[config.mk]
export PLATFORM = asap7
export DESIGN_NAME = cdb_broadcaster
export DESIGN_NICKNAME = d
export VERILOG_FILES = /design/src/rtl/cdb_broadcaster.sv
export SDC_FILE = /design/constraint.sdc
export NUM_CORES = 1
export LEC_CHECK = 0
export BUFFER_PORTS_ARGS = -buffer_cell BUFx2_ASAP7_75t_R
export CORE_UTILIZATION = 45
export CORNER = TC
export DETAILED_ROUTE_END_ITERATION = 10
export GPL_TIMING_DRIVEN = 0
export HOLD_SLACK_MARGIN = 6.0
export PLACE_DENSITY = 0.69
export SKIP_CTS_REPAIR_TIMING = 1
export SYNTH_ARGS = -nofsm -noshare
export SYNTH_HDL_FRONTEND = slang
export SYNTH_SLANG_ARGS = --single-unit
[constraint.sdc]
# times in ps, capacitances in fF
create_clock -name CLOCK_50 -period 630 [get_ports CLOCK_50]
set_clock_uncertainty 15 [all_clocks]
set_input_delay 31.5 -clock CLOCK_50 [delete_from_list [all_inputs] [get_ports CLOCK_50]]
set_output_delay 31.5 -clock CLOCK_50 [all_outputs]
set_load 0.5 [all_outputs]
[src/rtl/cdb_broadcaster.sv]
// Common data bus broadcaster: buffers one result per functional unit and
// drives one buffered result per cycle onto a registered bus, round-robin by tag.
module cdb_broadcaster #(
  parameter int NUM_FU = 8,
  parameter int TAG_W  = 8,
  parameter int DATA_W = 32
) (
  input  logic                     CLOCK_50,
  input  logic                     RESET,
  input  logic [NUM_FU-1:0]        fu_valid,
  input  logic [NUM_FU*DATA_W-1:0] fu_result,
  output logic [NUM_FU-1:0]        fu_ready,
  input  logic                     cdb_hold,
  output logic                     cdb_valid,
  output logic [TAG_W-1:0]         cdb_tag,
  output logic [DATA_W-1:0]        cdb_value,
  output logic [15:0]              cdb_count
);

  localparam int PTR_W = (NUM_FU > 2) ? $clog2(NUM_FU) : 1;
  typedef logic [PTR_W-1:0] slot_t;
  localparam slot_t FIRST_SLOT = slot_t'(1);
  localparam slot_t LAST_SLOT  = slot_t'(NUM_FU - 1);

  logic [NUM_FU-1:0] pending;
  logic [NUM_FU-1:0] pending_next;
  logic [NUM_FU-1:0] capture;
  logic [DATA_W-1:0] result_buf [NUM_FU];
  slot_t             rr_ptr;
  slot_t             grant_idx;
  logic              grant_hit;
  logic              grant_fire;

  // Slot 0 is the "no producer" tag, so its result lane is never consumed.
  logic unused_slot0;
  assign unused_slot0 = ^fu_result[DATA_W-1:0];

  always_comb begin
    fu_ready    = ~pending;
    fu_ready[0] = 1'b0;
  end

  assign capture = fu_valid & fu_ready;

  // Scan NUM_FU-1 slots starting at rr_ptr, wrapping from the last slot back to 1.
  always_comb begin : rr_search
    int unsigned idx;
    slot_t       cand;
    grant_hit = 1'b0;
    grant_idx = FIRST_SLOT;
    idx       = 0;
    cand      = FIRST_SLOT;
    for (int unsigned k = 0; k < NUM_FU - 1; k++) begin
      idx = int'(rr_ptr) + k;
      if (idx >= NUM_FU) idx = idx - (NUM_FU - 1);
      cand = slot_t'(idx);
      if (!grant_hit && pending[cand]) begin
        grant_hit = 1'b1;
        grant_idx = cand;
      end
    end
  end

  assign grant_fire = grant_hit & ~cdb_hold;

  always_comb begin
    pending_next = pending | capture;
    if (grant_fire) pending_next[grant_idx] = 1'b0;
  end

  always_ff @(posedge CLOCK_50) begin
    if (RESET) begin
      pending   <= '0;
      rr_ptr    <= FIRST_SLOT;
      cdb_valid <= 1'b0;
      cdb_tag   <= '0;
      cdb_value <= '0;
      cdb_count <= '0;
      for (int unsigned i = 0; i < NUM_FU; i++) result_buf[i] <= '0;
    end else begin
      pending <= pending_next;
      for (int unsigned i = 1; i < NUM_FU; i++) begin
        if (capture[i]) result_buf[i] <= fu_result[i*DATA_W +: DATA_W];
      end
      if (!cdb_hold) begin
        if (grant_hit) begin
          cdb_valid <= 1'b1;
          cdb_tag   <= TAG_W'(grant_idx);
          cdb_value <= result_buf[grant_idx];
          rr_ptr    <= (grant_idx == LAST_SLOT) ? FIRST_SLOT : grant_idx + FIRST_SLOT;
          cdb_count <= cdb_count + 16'd1;
        end else begin
          cdb_valid <= 1'b0;
          cdb_tag   <= '0;
          cdb_value <= '0;
        end
      end
    end
  end

endmodule
[asap7_excerpts/config.mk]
# Some lines of asap7/config.mk
# The design's config.mk overrides what is set with ?=.
export DONT_USE_CELLS          = *x1p*_ASAP7* *xp*_ASAP7*
export DONT_USE_CELLS          += SDF* ICG*
export MIN_ROUTING_LAYER       ?= M2
export MIN_CLK_ROUTING_LAYER   ?= M4
export MAX_ROUTING_LAYER       ?= M7
[asap7_excerpts/tech.lef]
# Some lines of asap7/lef/asap7_tech_1x_201209.lef
LAYER M2
  TYPE ROUTING ;
  DIRECTION HORIZONTAL ;
  WIDTH 0.018 ;
  PITCH 0.045 0.036 ;
END M2
LAYER M3
  TYPE ROUTING ;
  DIRECTION VERTICAL ;
  PITCH 0.036 ;
  WIDTH 0.018 ;
END M3
LAYER M4
  TYPE ROUTING ;
  DIRECTION HORIZONTAL ;
  PITCH 0.048 ;
  WIDTH 0.024 ;
END M4
LAYER M5
  TYPE ROUTING ;
  DIRECTION VERTICAL ;
  PITCH 0.048 ;
  WIDTH 0.024 ;
END M5
LAYER M6
  TYPE ROUTING ;
  DIRECTION HORIZONTAL ;
  PITCH 0.064 ;
  WIDTH 0.032 ;
END M6
LAYER M7
  TYPE ROUTING ;
  DIRECTION VERTICAL ;
  PITCH 0.064 ;
  WIDTH 0.032 ;
  TYPE ROUTING ;
  DIRECTION VERTICAL ;
END M7
# Some lines of asap7/lef/asap7sc7p5t_28_R_1x_220121a.lef
SITE asap7sc7p5t
  CLASS CORE ;
  SIZE 0.054 BY 0.270 ;
END asap7sc7p5t
[asap7_excerpts/setRC.tcl]
# Some lines of asap7/setRC.tcl
# kohm/um and fF/um, for estimates until the routed wires are extracted.
set_layer_rc -layer M2 -resistance 4.62311E-02 -capacitance 1.84542E-01
set_layer_rc -layer M3 -resistance 3.63251E-02 -capacitance 1.53955E-01
set_layer_rc -layer M4 -resistance 2.03083E-02 -capacitance 1.89434E-01
set_layer_rc -layer M5 -resistance 1.93005E-02 -capacitance 1.71593E-01
set_layer_rc -layer M6 -resistance 1.18619E-02 -capacitance 1.76146E-01
set_layer_rc -layer M7 -resistance 1.25311E-02 -capacitance 1.47030E-01
set_wire_rc -signal -resistance 3.23151E-02 -capacitance 1.73323E-01
set_wire_rc -clock -resistance 5.13971E-02 -capacitance 1.44549E-01
[asap7_excerpts/cells.lib]
/* An excerpt, not the whole library; the values are those that the flow read. Cells: for some kinds
   of gate, the type with the most total area after synthesis of the first run. Some cells of the
   worst setup path after synthesis of the first run are included. Delay tables are given for some
   arcs of that path. Of an arc's conditions, only those that set its delay on the path are kept.
   Further tables are examples, with their first few index points only. All files have the units and
   conditions of the first. Everything else is left out. */
/* asap7/lib/NLDM/asap7sc7p5t_AO_RVT_TT_nldm_211120.lib.gz */
library (asap7sc7p5t_AO_RVT_TT_nldm_211120) {
  delay_model : table_lookup;
  capacitive_load_unit (1,ff);
  leakage_power_unit : "1pW";
  time_unit : "1ps";
  voltage_unit : "1V";
  nom_temperature : 25;
  nom_voltage : 0.7;
  operating_conditions (PVT_0P7V_25C) {
    process : 1;
    temperature : 25;
    voltage : 0.7;
  }
  lu_table_template (delay_template_7x7_x1) {
    variable_1 : input_net_transition;
    variable_2 : total_output_net_capacitance;
  }
  cell (AO22x1_ASAP7_75t_R) {
    area : 0.13122;
    leakage_power () {
      value : 109.675;
    }
    pin (Y) {
      direction : output;
      function : "(A1 * A2) + (B1 * B2)";
      max_capacitance : 46.08;
    }
    pin (A1) {
      direction : input;
      capacitance : 0.373286;
    }
    pin (A2) {
      direction : input;
      capacitance : 0.408576;
    }
    pin (B1) {
      direction : input;
      capacitance : 0.396932;
    }
    pin (B2) {
      direction : input;
      capacitance : 0.423442;
    }
  }
  cell (AO32x1_ASAP7_75t_R) {
    area : 0.11664;
    pin (Y) {
      direction : output;
      function : "(A1 * A2 * A3) + (B1 * B2)";
      max_capacitance : 46.08;
      timing () {
        related_pin : "B2";
        timing_sense : positive_unate;
        timing_type : combinational;
        when : "(A1 * A2 * !A3 * B1)";
        cell_fall (delay_template_7x7_x1) {
          index_1 ("5, 10, 20, 40, 80, 160, 320");
          index_2 ("0.72, 1.44, 2.88, 5.76, 11.52, 23.04, 46.08");
          values ( \
            "28.6414, 32.1138, 37.8189, 47.9293, 66.9643, 104.47, 179.219", \
            "30.1156, 33.5554, 39.3002, 49.4119, 68.4607, 105.965, 180.709", \
            "33.2229, 36.674, 42.4203, 52.5362, 71.5916, 109.096, 183.842", \
            "39.9461, 43.3726, 49.0534, 59.1734, 78.2181, 115.872, 190.66", \
            "50.4957, 54.0789, 59.9795, 70.2046, 89.2838, 126.811, 201.546", \
            "65.193, 69.0687, 75.1756, 85.5626, 104.737, 142.461, 217.266", \
            "85.2329, 89.6443, 96.2307, 106.996, 126.301, 163.885, 239.143" \
          );
        }
      }
    }
    pin (A1) {
      direction : input;
      capacitance : 0.502399;
    }
    pin (A2) {
      direction : input;
      capacitance : 0.416872;
    }
    pin (A3) {
      direction : input;
      capacitance : 0.465327;
    }
    pin (B1) {
      direction : input;
      capacitance : 0.443051;
    }
    pin (B2) {
      direction : input;
      capacitance : 0.401133;
    }
  }
}
/* asap7/lib/NLDM/asap7sc7p5t_INVBUF_RVT_TT_nldm_220122.lib.gz */
library (asap7sc7p5t_INVBUF_RVT_TT_nldm_211120) {
  lu_table_template (delay_template_7x7_x1) {
    variable_1 : input_net_transition;
    variable_2 : total_output_net_capacitance;
  }
  cell (BUFx2_ASAP7_75t_R) {
    area : 0.0729;
    leakage_power () {
      value : 136.426;
    }
    pin (Y) {
      direction : output;
      function : "A";
      max_capacitance : 92.16;
    }
    pin (A) {
      direction : input;
      capacitance : 0.534279;
    }
  }
  cell (BUFx6f_ASAP7_75t_R) {
    area : 0.1458;
    pin (Y) {
      direction : output;
      function : "A";
      max_capacitance : 184.32;
      timing () {
        related_pin : "A";
        timing_sense : positive_unate;
        timing_type : combinational;
        cell_rise (delay_template_7x7_x1) {
          index_1 ("5, 10, 20, 40, 80, 160, 320");
          index_2 ("2.88, 5.76, 11.52, 23.04, 46.08, 92.16, 184.32");
          values ( \
            "14.6889, 17.1104, 21.3629, 29.3102, 44.8283, 75.684, 137.297", \
            "16.4199, 18.8364, 23.095, 31.0416, 46.5694, 77.4367, 139.047", \
            "19.7255, 22.1322, 26.3731, 34.3126, 49.7557, 80.5637, 142.182", \
            "24.7103, 27.1907, 31.4782, 39.4574, 54.9336, 85.8037, 147.427", \
            "31.5073, 34.1041, 38.4662, 46.4557, 61.9693, 92.7839, 154.335", \
            "40.4254, 43.3018, 47.886, 55.9021, 71.342, 102.21, 164.215", \
            "51.7087, 55.0676, 60.1395, 68.4044, 83.7605, 114.497, 176.085" \
          );
        }
      }
    }
    pin (A) {
      direction : input;
      capacitance : 1.20287;
    }
  }
  cell (INVx1_ASAP7_75t_R) {
    area : 0.04374;
    leakage_power () {
      value : 51.1588;
    }
    pin (Y) {
      direction : output;
      function : "!A";
      max_capacitance : 46.08;
    }
    pin (A) {
      direction : input;
      capacitance : 0.619928;
    }
  }
}
/* asap7/lib/NLDM/asap7sc7p5t_OA_RVT_TT_nldm_211120.lib.gz */
library (asap7sc7p5t_OA_RVT_TT_nldm_211120) {
  lu_table_template (delay_template_7x7_x1) {
    variable_1 : input_net_transition;
    variable_2 : total_output_net_capacitance;
  }
  cell (OA21x2_ASAP7_75t_R) {
    area : 0.10206;
    leakage_power () {
      value : 177.822;
    }
    pin (Y) {
      direction : output;
      function : "(A1 * B) + (A2 * B)";
      max_capacitance : 92.16;
      timing () {
        related_pin : "A2";
        timing_sense : positive_unate;
        timing_type : combinational;
        cell_fall (delay_template_7x7_x1) {
          index_1 ("5, 10, 20, 40, 80, 160, 320");
          index_2 ("1.44, 2.88, 5.76, 11.52, 23.04, 46.08, 92.16");
          values ( \
            "23.7496, 27.2029, 32.9431, 43.0255, 62.0723, 99.6304, 174.522", \
            "25.1128, 28.5773, 34.3032, 44.415, 63.4473, 101.005, 175.893", \
            "28.2634, 31.7266, 37.4671, 47.5623, 66.6215, 104.268, 179.098", \
            "34.282, 37.7652, 43.53, 53.5663, 72.6427, 110.264, 185.039", \
            "42.9291, 46.6267, 52.5942, 62.9456, 82.053, 119.585, 194.456", \
            "55.0393, 59.0121, 65.3016, 75.7632, 95.0174, 132.842, 207.39", \
            "71.4792, 75.9554, 82.7653, 93.5677, 112.82, 150.28, 225.441" \
          );
        }
      }
    }
    pin (A1) {
      direction : input;
      capacitance : 0.554684;
    }
    pin (A2) {
      direction : input;
      capacitance : 0.584891;
    }
    pin (B) {
      direction : input;
      capacitance : 0.572654;
    }
  }
}
/* asap7/lib/NLDM/asap7sc7p5t_SEQ_RVT_TT_nldm_220123.lib */
library (asap7sc7p5t_SEQ_RVT_TT_nldm_220123) {
  power_lut_template (passive_power_template_7x1) {
    variable_1 : input_transition_time;
  }
  cell (DFFHQNx1_ASAP7_75t_R) {
    area : 0.2916;
    leakage_power () {
      value : 229.737;
    }
    pin (QN) {
      direction : output;
      function : "IQN";
      max_capacitance : 46.08;
    }
    pin (CLK) {
      direction : input;
      capacitance : 0.474736;
      internal_power () {
        when : "(!D * !QN)";
        fall_power (passive_power_template_7x1) {
          index_1 ("5, 10, 20");
          values ( \
            "0.573837, 0.570405, 0.564506" \
          );
        }
      }
    }
    pin (D) {
      direction : input;
      capacitance : 0.558822;
    }
    ff (IQN,IQNN) {
      clocked_on : "CLK";
      next_state : "!D";
    }
  }
}
# Use of the excerpt's cells after synthesis of the first run
synth_cell_usage:
  columns: ["lib_cell", "count", "total_area_um2"]
  rows:
  - ["DFFHQNx1", 287, 83.689]
  - ["AO22x1", 228, 29.918]
  - ["INVx1", 298, 13.035]
  - ["BUFx2", 112, 8.165]
  - ["OA21x2", 68, 6.940]
  - ["AO32x1", 13, 1.516]
  - ["BUFx6f", 6, 0.875]
  - ["types not in the excerpt (33)", 487, 52.984]
  - ["total", 1499, 197.122]

# Worst setup path after synthesis of the first run, arc by arc
# OpenSTA, ideal clock, no wires.
synth_path_start:
  path_kind: "register to register"
  launch_clk_at_ps: 0.0
synth_arcs:
  columns: ["lib_cell", "arc", "edge_in_out", "in_slew_ps", "load_fF", "arc_delay_ps"]
  rows:
  - ["DFFHQNx1", "CLK -> QN", "rise -> rise", 0.0, 4.30, 64.5]
  - ["BUFx6f", "A -> Y", "rise -> rise", 48.8, 8.40, 30.7]
  - ["NAND2x1", "B -> Y", "rise -> fall", 17.7, 2.16, 14.7]
  - ["OR3x1", "C -> Y", "fall -> fall", 18.6, 0.39, 29.2]
  - ["OA211x2", "B -> Y", "fall -> fall", 10.6, 1.32, 36.7]
  - ["AO221x1", "B2 -> Y", "fall -> fall", 15.2, 2.94, 40.0]
  - ["AND5x1", "D -> Y", "fall -> fall", 26.6, 2.06, 34.3]
  - ["AO32x1", "B2 -> Y", "fall -> fall", 18.1, 1.79, 37.5]
  - ["OR3x1", "C -> Y", "fall -> fall", 18.8, 0.63, 30.5]
  - ["BUFx3", "A -> Y", "fall -> fall", 11.4, 5.55, 24.5]
  - ["OR3x1", "A -> Y", "fall -> fall", 17.0, 0.63, 28.4]
  - ["BUFx3", "A -> Y", "fall -> fall", 12.2, 7.69, 27.3]
  - ["BUFx3", "A -> Y", "fall -> fall", 21.7, 5.85, 28.6]
  - ["OA21x2", "A2 -> Y", "fall -> fall", 17.8, 0.57, 25.5]
  - ["AO21x1", "A2 -> Y", "fall -> fall", 8.5, 0.98, 21.0]
  - ["OAI22x1", "B1 -> Y", "fall -> rise", 11.7, 0.56, 13.3]
synth_path_end:
  arrival_ps: 486.6
  required_ps: 593.6
  path_slack_ps: 106.9

==> results.md, run 1 <==
- Worst skew pair latency: 102 ps
- Clock transition at the registers of the reported paths: 16 ps
- Die Ht: 22.9 µm
- Final setup viols: 0
- Startpoint Class: register
- Max Cap Viol: 0
- RSZ-0062 raised after global routing: false
- Clk sinks: 287
- H-tree levels: 2
- Critical path's top delay family: simple AND/OR/NAND/NOR gates
- Final period util: 95.7%
- Critical Path Sink Type: register
- Post-synthesis sequential area ratio: 42.5%
- GR Util All Layers: 13.7%
- Post-synth top area share: 42.5%
- Die area: 526 µm²
- Total grt overflow: 0
- DR WL/cell: 2.72 µm
- Crit path kind: reg2reg
- Antenna cells: 0
- Final ANT Viol Nets: 0
- CP most frequent cell: OR3x1
- Layout Nets: 2501
- Crit path required time: 697 ps
- Rel. slew slack: 48.1%
- Commonest register cell after synthesis: DFFHQNx1
- Critical Path Max Stage Delay: 72 ps
- GP Congestion: 0.634
- Core Rows: 77
- Worst hold path class: in2reg
- Seq cells post-synth: 287
- Failing checks: negative hold slack
- Critical Path Fanout Max: 10
- Worst path cell trace: BUFx6f > OR3x1 > NAND2x1 > AO221x1 > NAND2x2 > AND4x1 > OA211x2 > OR3x1 > BUFx3 > OR3x1 > BUFx3 > BUFx4f > OA21x2 > AO21x1 > OAI22x1
- Outcome: finished, violations left
- Initial DRC Count: 399
- Syn_area_per_cell: 0.132 µm²
- F_max: 1660 MHz
- Core ar.: 434 µm²
- CP max-delay cell: DFFHQNx1
- CP arrival: 670 ps
- Library cells used by synthesis: 40
- DP HPWL: 4830 µm
- Mapped Area: 197 µm²
- Final Hold Fails: 238
- Ys Warns: 1
- CP bufs+invs: 4
- Vias in the first global route: 14246
- Via Count: 18252
- Ys async rst share: 0%
- Clk buf depth: 3
- Total CTS buffers: 36
- # IOs: 332
- Area leader, netlist: DFFHQNx1
- Synth-to-layout area growth: 32.3%
- Gate Count Post-Synth: 1499
- Synth area leaders: DFFHQNx1, AO22x1, INVx1
- Die Wd: 22.9 µm
- CTS tree: done
- Total negative setup slack: 0 ps
- Slew at the pin with the worst max-slew slack: 166 ps
- Global-route wire length before repair: 8750 µm
- Via-to-Cell Ratio: 7.58
- Proportion of layout cells with a drive suffix above 1: 47.5%
- Most common cell after layout, fill and taps aside: BUFx2
- Initial Util: 45.4%
- Clk root buf: BUFx4
- Final min period: 603 ps
- Worst hold slack: -64.1 ps
- Max Slew Vio Count: 0
- Port bufs: 290
- Post-Route WL: 6560 µm
- Initial DRT Pass Iterations: 5
- Largest net degree at the start of global routing: 12
- Commonest non-fill, non-tap cells in the layout: BUFx2, INVx1, DFFHQNx1, AO22x1, AND3x1
- DRC violations left: 0
[cells in the mapped netlist, types with 4 or more instances]
library cell / n
INVx1: 298
DFFHQNx1: 287
AO22x1: 228
BUFx2: 112
AND3x1: 71
OA21x2: 68
AO21x1: 61
AO221x1: 58
OA211x2: 47
OR3x1: 44
AND2x2: 35
OAI22x1: 31
NAND2x1: 28
OR4x1: 15
OR2x2: 14
AO32x1: 13
AOI21x1: 10
NOR2x1: 10
XNOR2x2: 10
BUFx3: 9
AND4x1: 8
BUFx6f: 6
AOI221x1: 5
OR5x1: 4
[cell type report]
class | count | area [µm²]
Clock buffer | 56 | 8.30
Inverter | 298 | 13.0
Timing Repair Buffer | 692 | 50.4
Tap cell | 154 | 4.49
Clock inverter | 3 | 0.248
Buffer | 128 | 9.94
Fill cell | 2140 | 174
Multi-Input combinational cell | 785 | 90.4
Tie cell | 6 | 0.262
Sequential cell | 287 | 83.7
[worst paths after layout]
kind | cells after the start | slack [ps] | start | end
worst max-delay path | 15 | 27 | rr_ptr[0]$_SDFFE_PP1P_ | cdb_value[25]$_SDFFE_PP0N_
worst min-delay path | 2 | -64 | fu_result[71] | result_buf[2][7]$_SDFFCE_PN0P_
worst max register to register | 15 | 27 | rr_ptr[0]$_SDFFE_PP1P_ | cdb_value[25]$_SDFFE_PP0N_
worst min register to register | 1 | 37 | cdb_value[4]$_SDFFE_PP0N_ | cdb_value[4]$_SDFFE_PP0N_
[state kept, by name, indices dropped and copies added, names as in the netlist]
signal      flops
cdb_count      16
cdb_tag         3
cdb_valid       1
cdb_value      32
pending         8
result_buf    224
rr_ptr          3
[stage by stage]
step           std cells  worst slack, ps  util [%]  area (µm²)  hold slack, ps
3_5_place_dp        1948             43.1      51.3         223            37.1
2_1_floorplan       1504              107         -         197            23.6
3_3_place_gp        1948             41.3      51.3         223            36.9
5_1_grt             2409             15.4      60.0         261           -70.5
4_1_cts             2007             38.5      53.3         232           -68.4
6_report            2409             26.8      60.0         261           -64.1
[per-layer routing]
metal	GRT usage, %	vias to the layer above	wire length (µm)
M3	26.2	1567	3100
M1	-	6752	-
M6	0	0	0
M4	5.23	245	965
M5	3.19	0	226
M7	0	-	0
M2	32.3	9688	2270
[logic make-up (layout without fill, tap and decap cells)]
group	after synthesis	in the layout	synth area share, %
simple gates	237	237	11.0
other cells	1	6	0.0222
flops	287	287	42.5
buf+inv	426	1177	11.7
compound gates	538	538	34.1
xor+xnor	10	10	0.814
Power of run 1 is left out: the tool's default activity adds up to more than one toggle a clock period on the data nets, which glitch-free logic cannot reach.
==> run 2: changes to the inputs <==
Settings changed: PLACE_DENSITY 0.69 to 0.68.
==> results.md, run 2 (synthesis results as in run 1) <==
- Outcome: finished, violations left (unchanged)
- Failing checks: negative hold slack (unchanged)
- CTS tree: done (unchanged)
- Crit path kind: reg2reg (unchanged)
- Vias in the first global route: 14277 (was 14246)
- Final Hold Fails: 238 (unchanged)
- Critical Path Fanout Max: 10 (unchanged)
- CP max-delay cell: DFFHQNx1 (unchanged)
- Clk root buf: BUFx4 (unchanged)
- Synth-to-layout area growth: 32.9% (was 32.3%)
- FF-to-FF path depth: 13 (was 15)
- Core ar.: 434 µm² (unchanged)
- H-tree levels: 2 (unchanged)
- Max Slew Vio Count: 0 (unchanged)
- Startpoint Class: register (unchanged)
- Critical Path Sink Type: register (unchanged)
- Critical path's top delay family: simple AND/OR/NAND/NOR gates (unchanged)
- Die Ht: 22.9 µm (unchanged)
- Via-to-Cell Ratio: 7.62 (was 7.58)
- Commonest non-fill, non-tap cells in the layout: BUFx2, INVx1, DFFHQNx1, AO22x1, AND3x1 (unchanged)
- Crit path required time: 700 ps (was 697 ps)
- Total grt overflow: 0 (unchanged)
- Most common cell after layout, fill and taps aside: BUFx2 (unchanged)
- Post-Route WL: 6660 µm (was 6560 µm)
- Placed cell count: 1948 (unchanged)
- Antenna cells: 0 (unchanged)
- F_max: 1660 MHz (about the same)
- Hold-critical path depth: 2 (unchanged)
- Final ANT Viol Nets: 0 (unchanged)
- Initial Util: 45.4% (unchanged)
- Final setup viols: 0 (unchanged)
- WP depth: 13 (was 15)
- Final min period: 602 ps (was 603 ps)
- Initial DRT Pass Iterations: 4 (was 5)
- Clk buf depth: 3 (unchanged)
- Port bufs: 290 (unchanged)
- Die area: 526 µm² (unchanged)
- CP arrival: 672 ps (was 670 ps)
- CP bufs+invs: 3 (was 4)
- DP Worst Slack: 41.6 ps (was 43.1 ps)
- Die Wd: 22.9 µm (unchanged)
- DP HPWL: 4840 µm (was 4830 µm)
- DR WL/cell: 2.76 µm (was 2.72 µm)
- Clock transition at the registers of the reported paths: 15 ps (was 16 ps)
- Regs by FF count: result_buf: 224 flops, cdb_value: 32 flops, cdb_count: 16 flops (unchanged)
- Worst hold slack: -63.6 ps (was -64.1 ps)
- Worst path cell trace: INVx1 > AO21x1 > AOI21x1 > AND4x1 > AND5x1 > AO32x1 > NOR3x1 > BUFx2 > NAND2x2 > AND2x2 > BUFx2 > AO221x1 > AO32x1 (was BUFx6f > OR3x1 > NAND2x1 > AO221x1 > NAND2x2 > AND4x1 > OA211x2 > OR3x1 > BUFx3 > OR3x1 > BUFx3 > BUFx4f > OA21x2 > AO21x1 > OAI22x1)
- Core Rows: 77 (unchanged)
- Reg with most FFs: result_buf (unchanged)
- Fill cells: 2157 (was 2140)
- Max reg flops: 224 (unchanged)
- Final period util: 95.5% (was 95.7%)
- Largest net degree at the start of global routing: 12 (unchanged)
- Setup slack after layout: 28.2 ps (was 26.8 ps)
- Non-filler cells, final: 2414 (was 2409)
- Max Cap Viol: 0 (unchanged)
- GP Congestion: 0.627 (was 0.634)
- DRC violations left: 0 (unchanged)
- Worst hold path class: in2reg (unchanged)
- Worst skew pair latency: 103 ps (was 102 ps)
- Layout Nets: 2504 (was 2501)
- Total CTS buffers: 36 (unchanged)
- GR Util All Layers: 13.7% (about the same)
- Slew at the pin with the worst max-slew slack: 148 ps (was 166 ps)
- Via Count: 18397 (was 18252)
- Total negative setup slack: 0 ps (unchanged)
- Global-route wire length before repair: 8770 µm (was 8750 µm)
- Rel. slew slack: 53.7% (was 48.1%)
- # IOs: 332 (unchanged)
- RSZ-0062 raised after global routing: false (unchanged)
- Initial DRC Count: 425 (was 399)
- Clk sinks: 287 (unchanged)
- Proportion of layout cells with a drive suffix above 1: 47.6% (was 47.5%)
- Critical Path Max Stage Delay: 85 ps (was 72 ps)
## run 2: cell types whose count changed in the layout (fill, tap and decap cells not counted)
| cell | before | now |
|---|---|---|
| INVx5 | 1 | 0 |
| BUFx10 | 1 | 2 |
| BUFx24 | 1 | 2 |
| BUFx4f | 8 | 11 |
| INVx3 | 2 | 0 |
| BUFx8 | 32 | 33 |
| BUFx2 | 814 | 816 |
## run 2: layout make-up
| cell class | instances | area, µm² | share of cell area, % |
|---|---|---|---|
| clock buffer | 61 | 9.39 | 3.59 |
| multi-input combinational | 785 | 90.4 | 34.5 |
| timing repair buffer | 695 | 50.7 | 19.3 |
| tie | 6 | 0.262 | 0.100 |
| inverter | 298 | 13.0 | 4.98 |
| sequential | 287 | 83.7 | 32.0 |
| buffer | 128 | 9.94 | 3.80 |
| tap | 154 | 4.49 | 1.71 |
## run 2: path summary, 6_finish.rpt
path                                    from                              end  slack (ps)
setup / recovery       pending[4]$_SDFF_PP0_       cdb_value[11]$_SDFFE_PP0N_          28
hold / removal                fu_result[221]  result_buf[6][29]$_SDFFCE_PP0P_         -64
setup reg to reg       pending[4]$_SDFF_PP0_       cdb_value[11]$_SDFFE_PP0N_          28
hold reg to reg   cdb_value[23]$_SDFFE_PP0N_       cdb_value[23]$_SDFFE_PP0N_          37
## run 2: stage by stage
| step | hold WS, ps | cell area [µm²] | util [%] |
|---|---|---|---|
| 2_1_floorplan | 23.6 | 197 | - |
| 3_3_place_gp | 36.9 | 223 | 51.3 |
| 3_5_place_dp | 37.2 | 223 | 51.3 |
| 4_1_cts | -70.1 | 232 | 53.5 |
| 5_1_grt | -70.7 | 262 | 60.3 |
| 6_report | -63.6 | 262 | 60.3 |
## run 2: layer usage
metal  up-vias  routed length, µm  GRT usage [%]
M7           -                  0              0
M5           6                256           3.50
M4         251                986           5.36
M6           0                 12              0
M3        1648               3160           26.3
M1        6760                  -              -
M2        9732               2250           32.1
Power of run 2 is left out for the same reason.
